This design was run with a modified .lib file in place of the original IHP SG13G2 PDK's. Gate delays, capacitances and power were changed (see the excerpt below), so these are not the results of the original IHP SG13G2. The PDK's .lef, .gds and wire RC files are unchanged.

[config.mk]
export PLATFORM = ihp-sg13g2
export DESIGN_NAME = detector_sentido
export DESIGN_NICKNAME = d
export VERILOG_FILES = /design/src/rtl/detector_sentido_pkg.sv /design/src/rtl/detector_sentido_antirrebote.sv /design/src/rtl/detector_sentido.sv
export SDC_FILE = /design/constraint.sdc
export NUM_CORES = 1
export LEC_CHECK = 0
export BUFFER_PORTS_ARGS = -buffer_cell sg13g2_buf_2
export CAP_MARGIN = 0
export CORE_MARGIN = 20
export CORE_UTILIZATION = 34
export CTS_CLUSTER_SIZE = 5
export DETAILED_ROUTE_END_ITERATION = 6
export LIB_FILES = /design/modified/sg13g2_stdcell_typ_1p20V_25C.lib
export SYNTH_ARGS = -nofsm -noshare
export SYNTH_HDL_FRONTEND = slang
export SYNTH_SLANG_ARGS = --single-unit
export TNS_END_PERCENT = 10
[constraint.sdc]
create_clock -name clk -period 2.65 [get_ports clk]
set_input_delay 0.1325 -clock clk [delete_from_list [all_inputs] [get_ports clk]]
set_output_delay 0.1325 -clock clk [all_outputs]
set_load 0.01 [all_outputs]
[src/rtl/detector_sentido_pkg.sv]
// detector_sentido_pkg: state encoding and counter width helper for the crossing detector
package detector_sentido_pkg;
  typedef enum logic [2:0] {
    IDLE   = 3'd0,
    E1     = 3'd1,
    E2     = 3'd2,
    E3     = 3'd3,
    X1     = 3'd4,
    X2     = 3'd5,
    X3     = 3'd6,
    ESPERA = 3'd7
  } state_t;
  function automatic int cnt_w(input int n);
    return n > 2 ? $clog2(n) : 1;
  endfunction
endpackage

[src/rtl/detector_sentido_antirrebote.sv]
// antirrebote: 2-flop synchronizer plus debouncer for one raw sensor line
module antirrebote
  import detector_sentido_pkg::*;
#(
  parameter int DEB_CYCLES = 4
) (
  input  logic clk,
  input  logic reset,
  input  logic raw,
  output logic deb
);
  localparam int CW = cnt_w(DEB_CYCLES);
  logic [1:0]    sync;
  logic [CW-1:0] cnt;
  always_ff @(posedge clk or negedge reset)
    if (!reset) begin
      sync <= '0;
      cnt  <= '0;
      deb  <= 1'b0;
    end else begin
      sync <= {sync[0], raw};
      if (sync[1] == deb) cnt <= '0;
      else if (cnt == CW'(DEB_CYCLES - 1)) begin
        deb <= sync[1];
        cnt <= '0;
      end else cnt <= cnt + CW'(1);
    end
endmodule

[src/rtl/detector_sentido.sv]
// detector_sentido: turns two debounced photo-barrier sensors into entry/exit pulses,
// rejecting aborted, reversed or stuck crossings.
module detector_sentido
  import detector_sentido_pkg::*;
#(
  parameter int DEB_CYCLES     = 4,
  parameter int TIMEOUT_CYCLES = 1000
) (
  input  logic clk,
  input  logic reset,
  input  logic sa,
  input  logic sb,
  input  logic lleno,
  output logic z1,
  output logic z2,
  output logic err,
  output logic barrera
);
  localparam int TW = cnt_w(TIMEOUT_CYCLES);
  logic          a, b, act, to;
  logic [1:0]    ab;
  logic [TW-1:0] tcnt;
  state_t        state, nxt, n;
  antirrebote #(.DEB_CYCLES(DEB_CYCLES)) u_a (.clk(clk), .reset(reset), .raw(sa), .deb(a));
  antirrebote #(.DEB_CYCLES(DEB_CYCLES)) u_b (.clk(clk), .reset(reset), .raw(sb), .deb(b));
  assign ab = {a, b};
  always_comb begin
    nxt = state;
    case (state)
      IDLE:    nxt = ab == 2'b10 ? E1 : ab == 2'b01 ? X1 : ab == 2'b11 ? ESPERA : IDLE;
      E1:      nxt = ab == 2'b11 ? E2 : ab == 2'b00 ? IDLE : ab == 2'b01 ? ESPERA : E1;
      E2:      nxt = ab == 2'b01 ? E3 : ab == 2'b10 ? E1 : ab == 2'b00 ? ESPERA : E2;
      E3:      nxt = ab == 2'b00 ? IDLE : ab == 2'b11 ? E2 : ab == 2'b10 ? ESPERA : E3;
      X1:      nxt = ab == 2'b11 ? X2 : ab == 2'b00 ? IDLE : ab == 2'b10 ? ESPERA : X1;
      X2:      nxt = ab == 2'b10 ? X3 : ab == 2'b01 ? X1 : ab == 2'b00 ? ESPERA : X2;
      X3:      nxt = ab == 2'b00 ? IDLE : ab == 2'b11 ? X2 : ab == 2'b01 ? ESPERA : X3;
      ESPERA:  nxt = ab == 2'b00 ? IDLE : ESPERA;
      default: nxt = IDLE;
    endcase
  end
  // a crossing stuck in one state for too long is abandoned
  assign act = state != IDLE && state != ESPERA;
  assign to  = act && nxt == state && tcnt == TW'(TIMEOUT_CYCLES - 1);
  assign n   = to ? ESPERA : nxt;
  always_ff @(posedge clk or negedge reset)
    if (!reset) begin
      state   <= IDLE;
      tcnt    <= '0;
      z1      <= 1'b0;
      z2      <= 1'b0;
      err     <= 1'b0;
      barrera <= 1'b0;
    end else begin
      state   <= n;
      tcnt    <= (act && n == state) ? tcnt + TW'(1) : '0;
      z1      <= state == E3 && n == IDLE && !lleno;
      z2      <= state == X3 && n == IDLE;
      err     <= (n == ESPERA && state != ESPERA) || (state == E3 && n == IDLE && lleno);
      barrera <= !lleno && n != ESPERA;
    end
endmodule

[ihp-sg13g2_excerpts/config.mk]
# Excerpt of ihp-sg13g2/config.mk
# The design's config.mk overrides what is set with ?=.
export DONT_USE_CELLS += \
sg13g2_lgcp_1 \
sg13g2_sighold \
sg13g2_slgcp_1 \
sg13g2_dfrbp_2
export IO_PLACER_V ?= Metal2
export IO_PLACER_H ?= Metal3
export MIN_ROUTING_LAYER    ?= Metal2
export MAX_ROUTING_LAYER    ?= Metal5
[ihp-sg13g2_excerpts/tech.lef]
# Excerpt of ihp-sg13g2/lef/sg13g2_tech.lef
LAYER Metal1
  TYPE ROUTING ;
  DIRECTION HORIZONTAL ;
  PITCH 0.42 ;
  WIDTH 0.16 ;
END Metal1
LAYER Metal2
  TYPE ROUTING ;
  DIRECTION VERTICAL ;
  PITCH 0.48 ;
  WIDTH 0.20 ;
END Metal2
LAYER Metal3
  TYPE ROUTING ;
  DIRECTION HORIZONTAL ;
  PITCH 0.42 ;
  WIDTH 0.20 ;
END Metal3
LAYER Metal4
  TYPE ROUTING ;
  DIRECTION VERTICAL ;
  PITCH 0.48 ;
  WIDTH 0.20 ;
END Metal4
LAYER Metal5
  TYPE ROUTING ;
  DIRECTION HORIZONTAL ;
  PITCH 0.42 ;
  WIDTH 0.20 ;
END Metal5
# Excerpt of ihp-sg13g2/lef/sg13g2_stdcell.lef
SITE CoreSite
  CLASS CORE ;
  SIZE 0.48 BY 3.78 ;
END CoreSite
[ihp-sg13g2_excerpts/setRC.tcl]
# Excerpt of ihp-sg13g2/setRC.tcl
# Resistance in kohm and capacitance in pF, per um of wire. Final timing uses extracted values instead.
set_layer_rc -layer Metal2 -resistance 2.53519E-03 -capacitance 1.69121E-04
set_layer_rc -layer Metal3 -resistance 1.54329E-03 -capacitance 1.82832E-04
set_layer_rc -layer Metal4 -resistance 6.31424E-04 -capacitance 1.66454E-04
set_layer_rc -layer Metal5 -resistance 6.84051E-04 -capacitance 8.57431E-05
set_wire_rc -signal -resistance 2.07259E-03 -capacitance 1.73072E-04
set_wire_rc -clock -resistance 2.48603E-03 -capacitance 1.44812E-04
[ihp-sg13g2_excerpts/modified/cells.lib]
/* modified .lib: these are not the original PDK's values */
/* An excerpt, not the whole library; the values are the modified ones that the flow read. It holds,
   for a selection of cell families, the type with the most instances after synthesis of run 1. Some
   cells of the worst setup path after layout of run 1 are included. Some of that path's arcs have
   their delay table, with only the index points near the path's slews and loads. Where several
   tables fit an arc's edges, the slowest sets its delay; tables that set no delay on this path are
   left out. Further tables are examples, with their first few index points only. Everything else is
   left out. */
/* /design/modified/sg13g2_stdcell_typ_1p20V_25C.lib (modified) */
library (sg13g2_stdcell_typ_1p20V_25C) {
  delay_model : table_lookup;
  capacitive_load_unit (1,pf);
  leakage_power_unit : "1pW";
  time_unit : "1ns";
  voltage_unit : "1V";
  nom_voltage : 1.2;
  power_lut_template (POWER_7x7ds1) {
    variable_1 : input_transition_time;
    variable_2 : total_output_net_capacitance;
  }
  lu_table_template (TIMING_DELAY_7x7ds1) {
    variable_1 : input_net_transition;
    variable_2 : total_output_net_capacitance;
  }
  power_lut_template (passive_POWER_7x1ds1) {
    variable_1 : input_transition_time;
  }
  cell (sg13g2_a21oi_1) {
    area : 9.072;
    cell_leakage_power : 280.469;
    pin (Y) {
      direction : "output";
      function : "!((A1*A2)+B1)";
    }
    pin (A1) {
      direction : "input";
      capacitance : 0.00295364;
      rise_capacitance : 0.0029262;
      fall_capacitance : 0.00298108;
    }
    pin (A2) {
      direction : "input";
      capacitance : 0.0029885;
      rise_capacitance : 0.0030339;
      fall_capacitance : 0.0029431;
    }
    pin (B1) {
      direction : "input";
      capacitance : 0.00282072;
      rise_capacitance : 0.00288982;
      fall_capacitance : 0.00275163;
    }
  }
  cell (sg13g2_a21oi_2) {
    area : 14.5152;
    pin (Y) {
      direction : "output";
      function : "!((A1*A2)+B1)";
      timing () {
        related_pin : "A1";
        timing_sense : negative_unate;
        timing_type : combinational;
        cell_fall (TIMING_DELAY_7x7ds1) {
          index_1 ("0.0186, 0.0966");
          index_2 ("0.001, 0.0468");
          values ( \
            "0.0321241, 0.11893", \
            "0.0567143, 0.156337" \
          );
        }
      }
    }
    pin (A1) {
      direction : "input";
      capacitance : 0.00569678;
      rise_capacitance : 0.00564295;
      fall_capacitance : 0.0057506;
    }
    pin (A2) {
      direction : "input";
      capacitance : 0.00595867;
      rise_capacitance : 0.00604793;
      fall_capacitance : 0.00586942;
    }
    pin (B1) {
      direction : "input";
      capacitance : 0.00552731;
      rise_capacitance : 0.00566602;
      fall_capacitance : 0.00538859;
    }
  }
  cell (sg13g2_a221oi_1) {
    area : 14.5152;
    pin (Y) {
      direction : "output";
      function : "!((A1*A2)+(B1*B2)+C1)";
      timing () {
        related_pin : "B2";
        timing_sense : negative_unate;
        timing_type : combinational;
        when : "(A1 * !A2 * B1 * !C1)";
        cell_rise (TIMING_DELAY_7x7ds1) {
          index_1 ("0.0186, 0.0966");
          index_2 ("0.001, 0.0234");
          values ( \
            "0.095529, 0.273141", \
            "0.121278, 0.300455" \
          );
        }
      }
    }
    pin (A1) {
      direction : "input";
      capacitance : 0.00290722;
      rise_capacitance : 0.00288242;
      fall_capacitance : 0.00293201;
    }
    pin (A2) {
      direction : "input";
      capacitance : 0.00294242;
      rise_capacitance : 0.00298974;
      fall_capacitance : 0.00289511;
    }
    pin (B1) {
      direction : "input";
      capacitance : 0.00286604;
      rise_capacitance : 0.00285789;
      fall_capacitance : 0.00287419;
    }
    pin (B2) {
      direction : "input";
      capacitance : 0.00296018;
      rise_capacitance : 0.00302354;
      fall_capacitance : 0.00289682;
    }
    pin (C1) {
      direction : "input";
      capacitance : 0.00279878;
      rise_capacitance : 0.0028747;
      fall_capacitance : 0.00272286;
    }
  }
  cell (sg13g2_and3_1) {
    area : 12.7008;
    cell_leakage_power : 324.123;
    pin (X) {
      direction : "output";
      function : "(A*B*C)";
      timing () {
        related_pin : "C";
        timing_sense : positive_unate;
        timing_type : combinational;
        cell_rise (TIMING_DELAY_7x7ds1) {
          index_1 ("0.0966, 0.174, 0.3294");
          index_2 ("0.001, 0.0234, 0.039");
          values ( \
            "0.14784, 0.232972, 0.282261", \
            "0.171112, 0.257878, 0.307449", \
            "0.206618, 0.296729, 0.346301" \
          );
        }
      }
      internal_power () {
        related_pin : "C";
        rise_power (POWER_7x7ds1) {
          index_1 ("0.0186, 0.0966, 0.174");
          index_2 ("0.001, 0.0234, 0.039");
          values ( \
            "0.0129297, 0.0133921, 0.0134125", \
            "0.0126499, 0.0131149, 0.0131295", \
            "0.0126008, 0.0129417, 0.0130205" \
          );
        }
      }
    }
    pin (A) {
      direction : "input";
      capacitance : 0.00228215;
      rise_capacitance : 0.00227574;
      fall_capacitance : 0.00228855;
    }
    pin (B) {
      direction : "input";
      capacitance : 0.00226297;
      rise_capacitance : 0.00230088;
      fall_capacitance : 0.00222506;
    }
    pin (C) {
      direction : "input";
      capacitance : 0.00227023;
      rise_capacitance : 0.00231895;
      fall_capacitance : 0.00222151;
    }
  }
  cell (sg13g2_buf_1) {
    area : 7.2576;
    pin (X) {
      direction : "output";
      function : "A";
      timing () {
        related_pin : "A";
        timing_sense : positive_unate;
        timing_type : combinational;
        cell_rise (TIMING_DELAY_7x7ds1) {
          index_1 ("0.0186, 0.0966, 0.174, 0.3294");
          index_2 ("0.001, 0.0234, 0.039");
          values ( \
            "0.0501979, 0.116468, 0.16048", \
            "0.083804, 0.15072, 0.194804", \
            "0.104826, 0.172487, 0.216486", \
            "0.134237, 0.204731, 0.248648" \
          );
        }
      }
    }
    pin (A) {
      direction : "input";
      capacitance : 0.00172018;
      rise_capacitance : 0.00174247;
      fall_capacitance : 0.00169788;
    }
  }
  cell (sg13g2_buf_2) {
    area : 9.072;
    cell_leakage_power : 245.086;
    pin (X) {
      direction : "output";
      function : "A";
    }
    pin (A) {
      direction : "input";
      capacitance : 0.00199064;
      rise_capacitance : 0.00202388;
      fall_capacitance : 0.0019574;
    }
  }
  cell (sg13g2_dfrbpq_1) {
    area : 48.9888;
    cell_leakage_power : 1092.5;
    pin (Q) {
      direction : "output";
      function : "IQ";
      timing () {
        related_pin : "CLK";
        timing_sense : non_unate;
        timing_type : rising_edge;
        cell_rise (TIMING_DELAY_7x7ds1) {
          index_1 ("0.0186, 0.0966");
          index_2 ("0.001, 0.0234, 0.039");
          values ( \
            "0.153186, 0.217125, 0.259575", \
            "0.190005, 0.254508, 0.297071" \
          );
        }
      }
    }
    pin (CLK) {
      direction : "input";
      capacitance : 0.00232653;
      rise_capacitance : 0.00249425;
      fall_capacitance : 0.00213085;
      internal_power () {
        rise_power (passive_POWER_7x1ds1) {
          index_1 ("0.0186, 0.0966");
          values ( \
            "0.0164597, 0.0158841" \
          );
        }
      }
    }
    pin (D) {
      direction : "input";
      capacitance : 0.00119248;
      rise_capacitance : 0.00118401;
      fall_capacitance : 0.00120096;
    }
    pin (RESET_B) {
      direction : "input";
      capacitance : 0.00427279;
      rise_capacitance : 0.00428114;
      fall_capacitance : 0.00426584;
    }
    ff (IQ,IQN) {
      clear : "RESET_B'";
      clocked_on : "CLK";
      next_state : "D";
    }
  }
  cell (sg13g2_inv_1) {
    area : 5.4432;
    cell_leakage_power : 86.3144;
    pin (Y) {
      direction : "output";
      function : "!(A)";
      timing () {
        related_pin : "A";
        timing_sense : negative_unate;
        timing_type : combinational;
        cell_rise (TIMING_DELAY_7x7ds1) {
          index_1 ("0.0966, 0.174");
          index_2 ("0.001, 0.0234");
          values ( \
            "0.0322651, 0.103177", \
            "0.040062, 0.130434" \
          );
        }
      }
    }
    pin (A) {
      direction : "input";
      capacitance : 0.00212191;
      rise_capacitance : 0.00216021;
      fall_capacitance : 0.00208363;
    }
  }
  cell (sg13g2_mux2_1) {
    area : 18.144;
    cell_leakage_power : 509.922;
    pin (X) {
      direction : "output";
      function : "(!S*A0)+(S*A1)";
      timing () {
        related_pin : "A0";
        timing_sense : positive_unate;
        timing_type : combinational;
        cell_rise (TIMING_DELAY_7x7ds1) {
          index_1 ("0.0186, 0.0966");
          index_2 ("0.001, 0.0234, 0.039");
          values ( \
            "0.0839835, 0.159055, 0.206242", \
            "0.121735, 0.19716, 0.24445" \
          );
        }
      }
    }
    pin (A0) {
      direction : "input";
      capacitance : 0.00247469;
      rise_capacitance : 0.00251248;
      fall_capacitance : 0.00243689;
    }
    pin (A1) {
      direction : "input";
      capacitance : 0.0025673;
      rise_capacitance : 0.00260494;
      fall_capacitance : 0.00252966;
    }
    pin (S) {
      direction : "input";
      capacitance : 0.00449478;
      rise_capacitance : 0.00453597;
      fall_capacitance : 0.00445359;
    }
  }
  cell (sg13g2_nand2_1) {
    area : 7.2576;
    cell_leakage_power : 146.242;
    pin (Y) {
      direction : "output";
      function : "!(A*B)";
    }
    pin (A) {
      direction : "input";
      capacitance : 0.00279935;
      rise_capacitance : 0.00283981;
      fall_capacitance : 0.00275889;
    }
    pin (B) {
      direction : "input";
      capacitance : 0.00288878;
      rise_capacitance : 0.00300315;
      fall_capacitance : 0.00277439;
    }
  }
  cell (sg13g2_nand2b_2) {
    area : 14.5152;
    pin (Y) {
      direction : "output";
      function : "!(!A_N*B)";
      timing () {
        related_pin : "B";
        timing_sense : negative_unate;
        timing_type : combinational;
        cell_fall (TIMING_DELAY_7x7ds1) {
          index_1 ("0.0186, 0.0966");
          index_2 ("0.001, 0.0468");
          values ( \
            "0.031346, 0.147169", \
            "0.0553452, 0.194229" \
          );
        }
      }
    }
    pin (A_N) {
      direction : "input";
      capacitance : 0.00213369;
      rise_capacitance : 0.00216513;
      fall_capacitance : 0.00210226;
    }
    pin (B) {
      direction : "input";
      capacitance : 0.00544719;
      rise_capacitance : 0.00553713;
      fall_capacitance : 0.00535725;
    }
  }
  cell (sg13g2_nor2_1) {
    area : 7.2576;
    cell_leakage_power : 235.503;
    pin (Y) {
      direction : "output";
      function : "!(A+B)";
      timing () {
        related_pin : "A";
        timing_sense : negative_unate;
        timing_type : combinational;
        cell_rise (TIMING_DELAY_7x7ds1) {
          index_1 ("0.0186, 0.0966");
          index_2 ("0.001, 0.0234, 0.039");
          values ( \
            "0.0373336, 0.153896, 0.233799", \
            "0.0583934, 0.181596, 0.261768" \
          );
        }
      }
    }
    pin (A) {
      direction : "input";
      capacitance : 0.00218929;
      rise_capacitance : 0.00216877;
      fall_capacitance : 0.00220981;
    }
    pin (B) {
      direction : "input";
      capacitance : 0.00210172;
      rise_capacitance : 0.00215479;
      fall_capacitance : 0.00204864;
    }
  }
  cell (sg13g2_o21ai_1) {
    area : 9.072;
    cell_leakage_power : 198.825;
    pin (Y) {
      direction : "output";
      function : "!((A1+A2)*B1)";
      timing () {
        related_pin : "A1";
        timing_sense : negative_unate;
        timing_type : combinational;
        cell_rise (TIMING_DELAY_7x7ds1) {
          index_1 ("0.0186, 0.0966, 0.174");
          index_2 ("0.001, 0.0234");
          values ( \
            "0.0661731, 0.221391", \
            "0.0943948, 0.253472", \
            "0.112745, 0.280927" \
          );
        }
      }
    }
    pin (A1) {
      direction : "input";
      capacitance : 0.00259609;
      rise_capacitance : 0.00266742;
      fall_capacitance : 0.00252477;
    }
    pin (A2) {
      direction : "input";
      capacitance : 0.00257226;
      rise_capacitance : 0.00271621;
      fall_capacitance : 0.00242832;
    }
    pin (B1) {
      direction : "input";
      capacitance : 0.00247142;
      rise_capacitance : 0.00254071;
      fall_capacitance : 0.00240212;
    }
  }
  cell (sg13g2_or2_1) {
    area : 9.072;
    cell_leakage_power : 281.493;
    pin (X) {
      direction : "output";
      function : "(A+B)";
      timing () {
        related_pin : "A";
        timing_sense : positive_unate;
        timing_type : combinational;
        cell_rise (TIMING_DELAY_7x7ds1) {
          index_1 ("0.0186, 0.0966");
          index_2 ("0.001, 0.0234");
          values ( \
            "0.0738404, 0.160267", \
            "0.122525, 0.209637" \
          );
        }
      }
    }
    pin (A) {
      direction : "input";
      capacitance : 0.00180219;
      rise_capacitance : 0.00179529;
      fall_capacitance : 0.00180908;
    }
    pin (B) {
      direction : "input";
      capacitance : 0.0016769;
      rise_capacitance : 0.00171474;
      fall_capacitance : 0.00163905;
    }
  }
  cell (sg13g2_xnor2_1) {
    area : 14.5152;
    cell_leakage_power : 372.005;
    pin (Y) {
      direction : "output";
      function : "!(A^B)";
      timing () {
        related_pin : "A";
        timing_sense : non_unate;
        timing_type : combinational;
        cell_rise (TIMING_DELAY_7x7ds1) {
          index_1 ("0.0186, 0.0966, 0.174");
          index_2 ("0.001, 0.0234");
          values ( \
            "0.0407971, 0.139811", \
            "0.0614534, 0.163937", \
            "0.0742854, 0.184775" \
          );
        }
      }
      internal_power () {
        related_pin : "B";
        rise_power (POWER_7x7ds1) {
          index_1 ("0.0186, 0.0966");
          index_2 ("0.001, 0.0234, 0.039");
          values ( \
            "0.00898877, 0.00895141, 0.00874748", \
            "0.00860774, 0.00878589, 0.0087426" \
          );
        }
      }
    }
    pin (A) {
      direction : "input";
      capacitance : 0.00505961;
      rise_capacitance : 0.00508948;
      fall_capacitance : 0.00502974;
    }
    pin (B) {
      direction : "input";
      capacitance : 0.00457948;
      rise_capacitance : 0.00459865;
      fall_capacitance : 0.00456031;
    }
  }
}
The following results are with the modified .lib, not the original.
# --- Use of the excerpt's cells after synthesis of run 1 ---
synth_cell_usage:
  columns: ["cell", "n", "total_area_um2"]
  rows:
  - ["dfrbpq_1", 27, 1322.7]
  - ["nor2_1", 18, 130.6]
  - ["o21ai_1", 16, 145.2]
  - ["nand2_1", 14, 101.6]
  - ["xnor2_1", 13, 188.7]
  - ["and3_1", 13, 165.1]
  - ["a21oi_1", 10, 90.7]
  - ["a221oi_1", 7, 101.6]
  - ["inv_1", 7, 38.1]
  - ["buf_2", 6, 54.4]
  - ["or2_1", 5, 45.4]
  - ["mux2_1", 2, 36.3]
  - ["buf_1", 2, 14.5]
  - ["a21oi_2", 1, 14.5]
  - ["nand2b_2", 1, 14.5]
  - ["types not in the excerpt (15)", 56, 651.0]
  - ["total", 198, 3115.0]

# --- Cell delays on the worst setup path of the routed design of run 1 ---
# Extracted parasitics: loads include the wires, and delays are computed at the effective capacitance, not at the whole load.
layout_launch:
  kind: "flip-flop to flip-flop"
  launch_clk_at_ns: 0.1940
layout_path_arcs:
  columns: ["cell", "pins", "edges", "wire_delay_in_ns", "input_transition_ns", "load_cap_pF", "cell_delay_ns", "t_out_ns"]
  rows:
  - ["dfrbpq_1", "CLK -> Q", "rise -> rise", 0.0000, 0.0469, 0.0176, 0.2140, 0.4080]
  - ["buf_1", "A -> X", "rise -> rise", 0.0002, 0.0778, 0.0161, 0.1205, 0.5287]
  - ["buf_1", "A -> X", "rise -> rise", 0.0002, 0.0748, 0.0216, 0.1355, 0.6644]
  - ["buf_1", "A -> X", "rise -> rise", 0.0002, 0.0964, 0.0196, 0.1394, 0.8039]
  - ["nand2b_2", "B -> Y", "rise -> fall", 0.0001, 0.0890, 0.0267, 0.1296, 0.9336]
  - ["inv_1", "A -> Y", "fall -> rise", 0.0002, 0.1126, 0.0098, 0.0632, 0.9971]
  - ["a21oi_2", "A1 -> Y", "rise -> fall", 0.0000, 0.0507, 0.0040, 0.0483, 1.0455]
  - ["a221oi_1", "B2 -> Y", "fall -> rise", 0.0000, 0.0494, 0.0084, 0.1649, 1.2104]
  - ["buf_1", "A -> X", "rise -> rise", 0.0000, 0.1506, 0.0283, 0.1794, 1.3899]
  - ["and3_1", "C -> X", "rise -> rise", 0.0006, 0.1230, 0.0021, 0.1600, 1.5505]
layout_path_end:
  arrival_time_ns: 1.5505
  t_required_ns: 2.7288
  path_slack_ns: 1.1783

The following results are with the modified .lib, not the original.
==> results of run 1 <==
==> placed cells by master (no fill, tap or decap) <==
cell,instances
nand3b_1,2
and2_1,1
nor3_1,4
xnor2_1,13
nand2_1,14
a221oi_1,7
a21o_1,3
nand4_1,3
buf_4,5
mux2_1,2
nand2b_1,11
xor2_1,3
buf_2,8
inv_1,8
nand2b_2,1
a22oi_1,9
dfrbpq_1,27
buf_1,24
a21oi_1,10
nor2b_1,6
or4_1,1
or2_1,5
nand3_1,2
o21ai_1,16
nor2_1,18
nor4_1,3
and3_1,13
a21oi_2,1
or2_2,1
==> how the worst max path moves through the flow <==
stage          startpoint      end  slack, ns  cells after the start
3_5_place_dp     state[1]  tcnt[5]       1.22                      9
6_report         state[1]  tcnt[0]       1.18                      9
5_1_grt          state[1]  tcnt[8]       1.03                      9
4_1_cts          state[1]  tcnt[5]       1.19                      9
3_3_place_gp      u_a.deb  tcnt[0]       1.23                      8
2_1_floorplan     tcnt[5]  tcnt[0]       1.54                      7
==> stage by stage <==
step	power (mW)	setup slack [ns]	utilization (%)	instance area [um2]	instances
finish	2.08	1.18	37.3	3230	221
floorplan	1.82	1.54	-	3120	198
detailed placement	1.89	1.22	36.4	3160	215
global placement	1.89	1.23	36.4	3160	215
CTS	2.08	1.19	37.3	3230	221
global route	2.19	1.03	37.3	3230	221
==> flip-flops by register name (all words and copies together) (netlist names), 2 cells and up <==
| register | count |
|---|---|
| tcnt | 10 |
| state | 3 |
| u_a.cnt | 2 |
| u_a.sync | 2 |
| u_b.cnt | 2 |
| u_b.sync | 2 |
==> critical path: cells and delay by family, from the launching register on <==
| family | cells | cell delay, ns |
|---|---|---|
| and+or+nand+nor | 2 | 0.29 |
| AOI/OAI and AO/OA | 2 | 0.21 |
| buffers and inverters | 5 | 0.64 |
| DFF | 1 | 0.21 |
==> kinds of logic after synthesis <==
group | Yosys count
xor gates and xnor gates | 16
DFF | 27
AOI/OAI and AO/OA | 46
and+or+nand+nor | 85
muxes | 2
buffers and inverters | 22
==> power breakdown <==
| group | internal (mW) | switching (mW) |
|---|---|---|
| Sequential | 1.02 | 0.0543 |
| Combinational | 0.407 | 0.406 |
| Clock | 0.115 | 0.0769 |
==> metal layers <==
metal	up-vias	GRT usage, %	share of wire [%]
Metal1	755	-	-
Metal2	658	9.06	50
Metal3	30	6.84	47
Metal4	0	0.156	2.9
Metal5	-	0	0
==> area by class of cell <==
| cell class | instances | area (um2) | area share (%) |
|---|---|---|---|
| inverters | 7 | 38.1 | 1.18 |
| multi-input cells | 149 | 1550 | 47.9 |
| flip-flops and latches | 27 | 1320 | 40.9 |
| repair buffers | 32 | 247 | 7.63 |
| clock buffers | 5 | 72.6 | 2.24 |
| clock inverters | 1 | 5.44 | 0.168 |
==> run summary, run 1 <==
• **number of max-cap violations** 0
• **count of mapped cells out of synthesis** 198
• **drt wl/cell** 22.5 um
• **TritonCTS clock tree** done
• **cell with the most instances on the worst path** buf_1
• **first-pass GRT wire length** 8100 um
• **library cells used by synthesis** 30
• **global-route total usage across every layer** 3.95%
• **share of the synthesized area in compound gates (AO/OA/AOI/OAI)** 15.7%
• **cells along the critical path** buf_1 > buf_1 > buf_1 > nand2b_2 > inv_1 > a21oi_2 > a221oi_1 > buf_1 > and3_1
• **max-fanout violation count** 0
• **run status** finished clean
• **Arr. time, crit path** 1.55 ns
• **amount of wire on Metal3 after detailed routing** 2350 um
• **routed wire length** 4960 um
• **total number of nets in the final design** 227
• **number of iterations in the first detailed-routing pass** 4
• **final count of pins violating max slew** 0
• **fraction of synthesized area in multiplexers** 1.16%
• **end point of the worst hold path** u_b.sync[0]
• **Final GP Congestion** 0.472
• **netlist area before placement** 0.00312 mm2
• **Cells on Worst Hold Path** 1
• **transition time at the pin with the least slew margin** 0.265 ns
• **Inserted Diodes** 0
• **Detail Placement HPWL** 3720 um
• **most numerous cell types in the synthesized netlist** dfrbpq_1 (27), nor2_1 (18), o21ai_1 (16)
• **Overflow after GRT** 0
• **post-synthesis xor/xnor area fraction** 7.46%
• **sink count of the clock tree** 27
• **sequential cell area fraction in the yosys report** 42.5%
• **routed wire length on Metal4** 144 um
• **number of tapcells** 0
• **later-pin clock latency in the skew report** 0.19 ns
• **flip-flop and latch count after synthesis** 27
• **Core Area** 0.00867 mm2
• **unrepaired setup endpoints after global routing** no
• **Max-Slew Margin vs Limit** 89.4%
• **number of antenna violations at the first check in global routing** 0
• **Worst Hold Launch** sb
• **clock-pin slew on the worst setup and hold paths** 0.05 ns
• **clock buffer depth** 2
• **DRC violations left** 0
• **FF-to-FF Start** state[1]
• **dominant combinational cell family by area after synthesis** simple AND/OR/NAND/NOR gates
• **area share of and/or/nand/nor cells after synthesis** 25.4%
• **vias after detailed routing** 1443
• **IR drop worst, VDD** 5.71 mV
• **number of nets produced by synthesis** 203
• **cell count of the worst reg-to-reg path** 9
• **clock buffers created by TritonCTS** 5
• **Die Area** 0.0184 mm2
• **largest net degree at the start of global routing** 9
• **Leak Pwr** 492 nW
• **area added between synthesis and finish** 3.79%
• **Worst setup SP type** flip-flop
• **reg-to-reg slack, setup** 1.18 ns
• **class of the tightest hold or removal check** primary input to flip-flop
• **PwrDens** 643 mW/mm2
• **initial cell density of the core** 36.0%
• **crit path time final** 1.47 ns
• **endpoint of the worst-slack reg-to-reg timing path** tcnt[0]
• **Port Buffers** 8
• **master of the slowest instance on the critical path** dfrbpq_1
• **number of gates resized after CTS** 0
• **Rows** 24
• **clk root buf** buf_4
• **share of the cycle needed by the critical path after routing** 55.5%
• **required time of the critical path** 2.73 ns
• **Post-CTS Repair Setup Buffers** 0
• **worst-case clock skew** 0.00360 ns
• **Top FF cell, synth** dfrbpq_1
• **Fmax** 680 MHz
• **H-tree Lvls** 2
• **Filler Cells Inserted** 558
• **horizontal die dimension** 136 um
• **via count of the first global-routing pass** 1450
• **Sum Neg Setup Slack** 0 ns
• **WL Metal2** 2470 um
• **count of pins on the block boundary** 9
• **post-synth top area share** 42.5%
• **layout cell share with drive strength beyond 1** 7.24%
• **Post-Synthesis Mean Instance Area** 15.7 um2
• **Worst Path Max Fanout** 8
• **Critical Path End Type** flip-flop
• **final hold violation count** 0
• **number of DRC violations after detailed-routing iteration 0** 104
• **minimum hold slack** 0.0229 ns
• **number of hold-repair buffers added at the cts stage** 0
• **count of nets left with antenna violations after detail routing** 0
• **leading post-synthesis cells by cell area** dfrbpq_1 (42%), xnor2_1 (6.1%), and3_1 (5.3%), o21ai_1 (4.7%), nor2_1 (4.2%)
• **via/cell ratio** 6.53
• **final setup violation count** 0
• **worst stage delay on the critical path** 0.21 ns
• **crit path kind** flip-flop to flip-flop
• **vertical die dimension** 136 um
• **number of synthesis warnings** 1
• **count leader, synth** dfrbpq_1
• **dominant cell type by area after synthesis** dfrbpq_1
No activity file was read; power rests on OpenSTA's default activity.
==> run 2, diff against run 1 <==
clock period = 1.48 ns   (was 2.65 ns; I/O delays follow)
The following results are with the modified .lib, not the original.
==> run 2 against run 1 <==
Critical path type unchanged; die area stayed put; worst setup slack got worse by 1.1 ns; sequential share of layout area fell by 2.0 points; clock skew grew 0.0029 ns; highest routed layer unchanged; largest cell class unchanged.
==> run summary, run 2 (synthesis results as in run 1) <==
• **run status** finished clean
• **number of max-cap violations** 0, unchanged
• **layout cell share with drive strength beyond 1** 9.66%, +2.4 points
• **Final Power** 3.90 mW, +87%
• **crit path kind** flip-flop to flip-flop
• **via count of the first global-routing pass** 1477, +1.9%
• **total number of cells along the worst setup path** 8, -1
• **clock buffer depth** 2, unchanged
• **count of pins on the block boundary** 9, unchanged
• **cells along the critical path** buf_1 > buf_1 > nand2b_1 > buf_1 > and3_1 > o21ai_1 > a221oi_1 > nor3_1
• **final setup violation count** 0, unchanged
• **cell with the most instances on the worst path** buf_1
• **Critical Path End Type** flip-flop
• **class of the tightest hold or removal check** primary input to asynchronous set/reset pin
• **combinational cell fraction of total power** 41.9%, +2.8 points
• **Core Area** 0.00867 mm2, unchanged
• **cell count of the worst reg-to-reg path** 8, -1
• **vertical die dimension** 136 um, unchanged
• **drt wl/cell** 21.9 um, -2.4%
• **PwrDens** 1150 mW/mm2, +78%
• **first-pass GRT wire length** 8420 um, +3.9%
• **Rows** 24, unchanged
• **Sum Neg Setup Slack** 0 ns, unchanged
• **endpoint of the worst setup timing path** barrera
• **number of DRC violations after detailed-routing iteration 0** 83, -20%
• **TritonCTS clock tree** done
• **biggest registers after layout** tcnt: 10 flops, state: 3 flops
• **sequential share of power** 49.2%, -2.4 points
• **cell-internal power** 2.90 mW, +88%
• **final design area excluding fillers** 0.00340 mm2, +5.2%
• **register name with the most flops** tcnt
• **minimum hold slack** 0.0899 ns, +0.0670 ns
• **largest net degree at the start of global routing** 9, unchanged
• **FF-to-FF Start** u_b.deb
• **DRC violations left** 0, unchanged
• **final cell count without fillers** 238, +7.7%
• **final count of pins violating max slew** 0, unchanged
• **Worst Path Max Fanout** 8, unchanged
• **H-tree Lvls** 2, unchanged
• **Largest register FFs** 10, unchanged
• **clock-pin slew on the worst setup and hold paths** 0.05 ns, about the same
• **share of the cycle needed by the critical path after routing** 91.9%, +36 points
• **routed wire length** 5210 um, +5.1%
• **Die Area** 0.0184 mm2, unchanged
• **clk root buf** buf_4
• **area added between synthesis and finish** 9.14%
• **Psw** 0.998 mW, +86%
• **worst stage delay on the critical path** 0.23 ns, +0.02 ns
• **post-layout util** 39.2%, +1.9 points
• **horizontal die dimension** 136 um, unchanged
• **number of iterations in the first detailed-routing pass** 4, unchanged
• **commonest cells after routing, fill and taps aside** buf_1 (32), dfrbpq_1 (27), nor2_1 (18)
• **count of nets left with antenna violations after detail routing** 0, unchanged
• **endpoint of the worst-slack reg-to-reg timing path** barrera
• **Buffers & Inverters on Critical Path** 3, -2
• **sink count of the clock tree** 27, unchanged
• **global-route total usage across every layer** 4.11%, +0.16 points
• **later-pin clock latency in the skew report** 0.20 ns, about the same
• **Worst path top cell family by delay** buffers and inverters
• **total number of nets in the final design** 244, +7.5%
• **most frequent standard cell in the layout excluding fill and tap cells** buf_1
• **crit path time final** 1.36 ns, -0.112 ns
• **required time of the critical path** 1.57 ns, -1.16 ns
• **final hold violation count** 0, unchanged
• **Arr. time, crit path** 1.45 ns, -0.10 ns
• **Worst setup SP type** flip-flop
• **master of the slowest instance on the critical path** dfrbpq_1
• **transition time at the pin with the least slew margin** 0.306 ns, +0.0410 ns
• **final worst setup slack** 0.120 ns, -1.06 ns
• **clock buffers created by TritonCTS** 5, unchanged
• **vias after detailed routing** 1474, +2.1%
• **Fmax** 735 MHz, +8.2%
• **Placed Cells** 226, +5.1%
• **clock share of power** 8.9%, -0.4 points
• **Final GP Congestion** 0.465, -1.5%
• **Port Buffers** 8, unchanged
• **Overflow after GRT** 0, unchanged
• **Leak Pwr** 480 nW, -2.4%
• **crit path from** u_b.deb
• **number of tapcells** 0, unchanged
• **worst-case clock skew** 0.00647 ns, +0.00287 ns
• **Detail Placement HPWL** 3890 um, +4.8%
• **number of antenna violations at the first check in global routing** 0, unchanged
• **placed instance area** 0.00324 mm2, +2.8%
• **initial cell density of the core** 36.0%, unchanged
• **setup slack at placement** 0.109 ns, -1.11 ns
• **unrepaired setup endpoints after global routing** no
• **Inserted Diodes** 0, unchanged
• **Max-Slew Margin vs Limit** 87.8%, -1.6 points
• **IR drop worst, VDD** 7.54 mV, +32%
• **switching part of the total** 25.6%, -0.25 points
• **max-fanout violation count** 0, unchanged
• **reg-to-reg slack, setup** 0.12 ns, -1.06 ns
• **via/cell ratio** 6.19, -5.1%
-- run 2: changes by cell type in the layout (fill, tap and decap cells not counted), sizes merged --
cell and delta:
buf +14, dlygate4sd3 +3
-- run 2: cell type report --
class	instances	area, um2
fillers	563	5270
clock buffers	5	72.6
multi-input cells	149	1550
repair buffers	49	408
flip-flops and latches	27	1320
inverters	7	38.1
clock inverters	1	5.44
-- run 2: layer usage --
| layer | track usage (%) | part of all wire (%) | routed length (um) | up-vias |
|---|---|---|---|---|
| Metal1 | - | - | - | 794 |
| Metal2 | 9.03 | 48 | 2480 | 654 |
| Metal3 | 7.49 | 50 | 2590 | 26 |
| Metal4 | 0.0779 | 2.6 | 137 | 0 |
| Metal5 | 0 | 0 | 0 | - |
-- run 2: worst min path at each step --
stage | from | end | slack (ns)
after floorplan | sa | u_a.sync[0] | 0.11
after global placement | sb | u_b.sync[0] | 0.17
after detailed placement | sb | u_b.sync[0] | 0.16
after CTS | reset | err | 0.09
after global routing | reset | err | 0.08
final | reset | u_b.cnt[0] | 0.09
-- run 2: repair_timing --
item,in CTS,in global routing
hold endpoints to repair,4,0
gates resized for setup,0,2
endpoints found under the setup margin,0,5
hold buffers,3,0
setup buffers,0,3
-- run 2: power groups by stage --
stage	clock network (mW)	logic, mW	registers (mW)
floorplan	0	1.37	1.90
global placement	0	1.55	1.93
detailed placement	0	1.54	1.94
CTS	0.356	1.56	1.92
global route	0.375	1.78	1.94
finish	0.348	1.63	1.92
==> run 3, diff against run 2 <==
MAX_ROUTING_LAYER = Metal4   (was default)
The following results are with the modified .lib, not the original.
==> run 3 against run 2 <==
Global-route usage grew 1.6 points; critical path type unchanged; worst setup slack lost 0.0021 ns; combinational power is essentially flat; highest routed layer unchanged; sequential power is essentially flat; power shrank 0.13%; core utilization is the same; clock-buffer cell count is the same.
==> run summary, run 3 (synthesis results as in run 1) <==
• **number of iterations in the first detailed-routing pass** 4, unchanged
• **biggest registers after layout** tcnt: 10 flops, state: 3 flops
• **number of max-cap violations** 0, unchanged
• **later-pin clock latency in the skew report** 0.20 ns, about the same
• **Inserted Diodes** 0, unchanged
• **H-tree Lvls** 2, unchanged
• **commonest cells after routing, fill and taps aside** buf_1 (32), dfrbpq_1 (27), nor2_1 (18)
• **number of antenna violations at the first check in global routing** 0, unchanged
• **total area of multi-input combinational cells** 0.00155 mm2, unchanged
• **class of the tightest hold or removal check** primary input to asynchronous set/reset pin
• **final count of pins violating max slew** 0, unchanged
• **clock-pin slew on the worst setup and hold paths** 0.04 ns, about the same
• **cells along the critical path** buf_1 > or2_1 > a22oi_1 > a221oi_1 > o21ai_1 > buf_1 > and3_1
• **count of pins on the block boundary** 9, unchanged
• **Filler Cells Inserted** 563, unchanged
• **register name with the most flops** tcnt
• **clock buffer depth** 2, unchanged
• **crit path kind** flip-flop to flip-flop
• **number of DRC violations after detailed-routing iteration 0** 109, +31%
• **vertical die dimension** 136 um, unchanged
• **Worst Path Max Fanout** 8, unchanged
• **Worst setup SP type** flip-flop
• **share of the cycle needed by the critical path after routing** 92.0%, +0.14 points
• **max-fanout violation count** 0, unchanged
• **run status** finished clean
• **first-pass GRT wire length** 8450 um, +0.34%
• **Largest register FFs** 10, unchanged
• **Port Buffers** 8, unchanged
• **horizontal die dimension** 136 um, unchanged
• **routed wire length** 5180 um, -0.56%
• **drt wl/cell** 21.8 um, -0.56%
• **sink count of the clock tree** 27, unchanged
• **clock buffers created by TritonCTS** 5, unchanged
• **Fmax** 734 MHz, -0.15%
• **PwrDens** 1150 mW/mm2, -0.13%
• **cell with the most instances on the worst path** buf_1
• **TritonCTS clock tree** done
• **final hold violation count** 0, unchanged
• **Metal2 demand-to-capacity share in global routing** 9.06%, +0.026 points
• **required time of the critical path** 1.56 ns, about the same
• **cell count of the worst reg-to-reg path** 7, -1
• **final setup violation count** 0, unchanged
• **routing usage on Metal3** 7.49%, unchanged
• **Core Area** 0.00867 mm2, unchanged
• **most frequent standard cell in the layout excluding fill and tap cells** buf_1
• **master of the slowest instance on the critical path** o21ai_1
• **crit path time final** 1.36 ns, +0.00209 ns
• **total number of nets in the final design** 244, unchanged
• **Max-Slew Margin vs Limit** 87.8%, about the same
• **Leak Pwr** 480 nW, unchanged
• **Buffers & Inverters on Critical Path** 2, -1
• **global-route total usage across every layer** 5.73%, +1.6 points
• **area added between synthesis and finish** 9.14%, unchanged
• **Worst path top cell family by delay** compound AO/OA/AOI/OAI gates
• **Critical Path End Type** flip-flop
• **transition time at the pin with the least slew margin** 0.306 ns, -0.0000319 ns
• **initial cell density of the core** 36.0%, unchanged
• **number of tapcells** 0, unchanged
• **worst-case clock skew** 0.00650 ns, +0.0000319 ns
• **Rows** 24, unchanged
• **Final GP Congestion** 0.569, +23%
• **DRC violations left** 0, unchanged
• **largest net degree at the start of global routing** 9, unchanged
• **Detail Placement HPWL** 3890 um, unchanged
• **busiest grt layer** Metal2
• **endpoint of the worst-slack reg-to-reg timing path** tcnt[3]
• **count of nets left with antenna violations after detail routing** 0, unchanged
• **sequential standard cell area** 0.00132 mm2, unchanged
• **layout cell share with drive strength beyond 1** 9.66%, unchanged
• **via/cell ratio** 6.19, unchanged
• **Die Area** 0.0184 mm2, unchanged
• **Overflow after GRT** 0, unchanged
• **Arr. time, crit path** 1.45 ns, about the same
• **clk root buf** buf_4
• **via count of the first global-routing pass** 1482, +0.34%
• **FF-to-FF Start** u_a.deb
• **minimum hold slack** 0.0905 ns, +0.000558 ns
• **Sum Neg Setup Slack** 0 ns, unchanged
• **unrepaired setup endpoints after global routing** no
• **vias after detailed routing** 1474, unchanged
• **IR drop worst, VDD** 7.57 mV, +0.33%
• **reg-to-reg slack, setup** 0.12 ns, about the same
• **worst stage delay on the critical path** 0.28 ns, +0.05 ns
• **Metal4 capacity usage during global routing** 0.0779%, unchanged
==> run 3: cell counts in the layout (fill, tap and decap cells not counted) <==
Identical to the previous run, type by type.
==> run 3: routing by layer <==
metal / routed length [um] / up-vias / share of wire [%]
Metal1: - / 793 / -
Metal2: 2410 / 640 / 47
Metal3: 2560 / 41 / 49
Metal4: 217 / 0 / 4.2
Metal5: 0 / - / 0
==> run 3: how the worst max path moves through the flow <==
stage	startpoint	endpoint	slack [ns]	cells after the start
after floorplan	tcnt[5]	tcnt[0]	0.37	7
after global placement	u_b.deb	barrera	0.13	7
after detailed placement	u_a.deb	tcnt[4]	0.11	7
after CTS	u_a.deb	tcnt[3]	0.08	7
after global routing	u_b.deb	barrera	0.01	8
final	u_a.deb	tcnt[3]	0.12	7
==> run 3: area by class of cell <==
class,instances,area share (%)
Sequential cell,27,38.9
Inverter,7,1.12
Clock buffer,5,2.13
Multi-Input combinational cell,149,45.7
Timing Repair Buffer,49,12.0
Clock inverter,1,0.160
==> run 3: what timing repair did <==
item                                   CTS  global route
setup buffers                            0             3
setup endpoints to repair                0             6
endpoints found under the hold margin    4             0
hold buffers                             3             0
gates resized for setup                  0             2
==> run 3: report_power, final <==
group,switching (mW),internal [mW]
combinational,0.758,0.869
clock,0.141,0.207
sequential,0.0928,1.83
==> run 3: through the flow <==
step	instance area, um2	worst slack, ns	std cells	util [%]	total power, mW
detailed placement	3240	0.109	226	37.4	3.48
finish	3400	0.118	238	39.2	3.89
floorplan	3120	0.367	198	-	3.26
CTS	3370	0.0839	235	38.9	3.83
global placement	3240	0.127	226	37.4	3.49
global route	3400	0.0107	238	39.2	4.09
==> run 3: worst register-to-register path, stage by stage, from the launching register on <==
cell      delay, ns
dfrbpq_1       0.22
buf_1          0.15
or2_1          0.17
a22oi_1        0.08
a221oi_1       0.07
o21ai_1        0.28
buf_1          0.16
and3_1         0.12
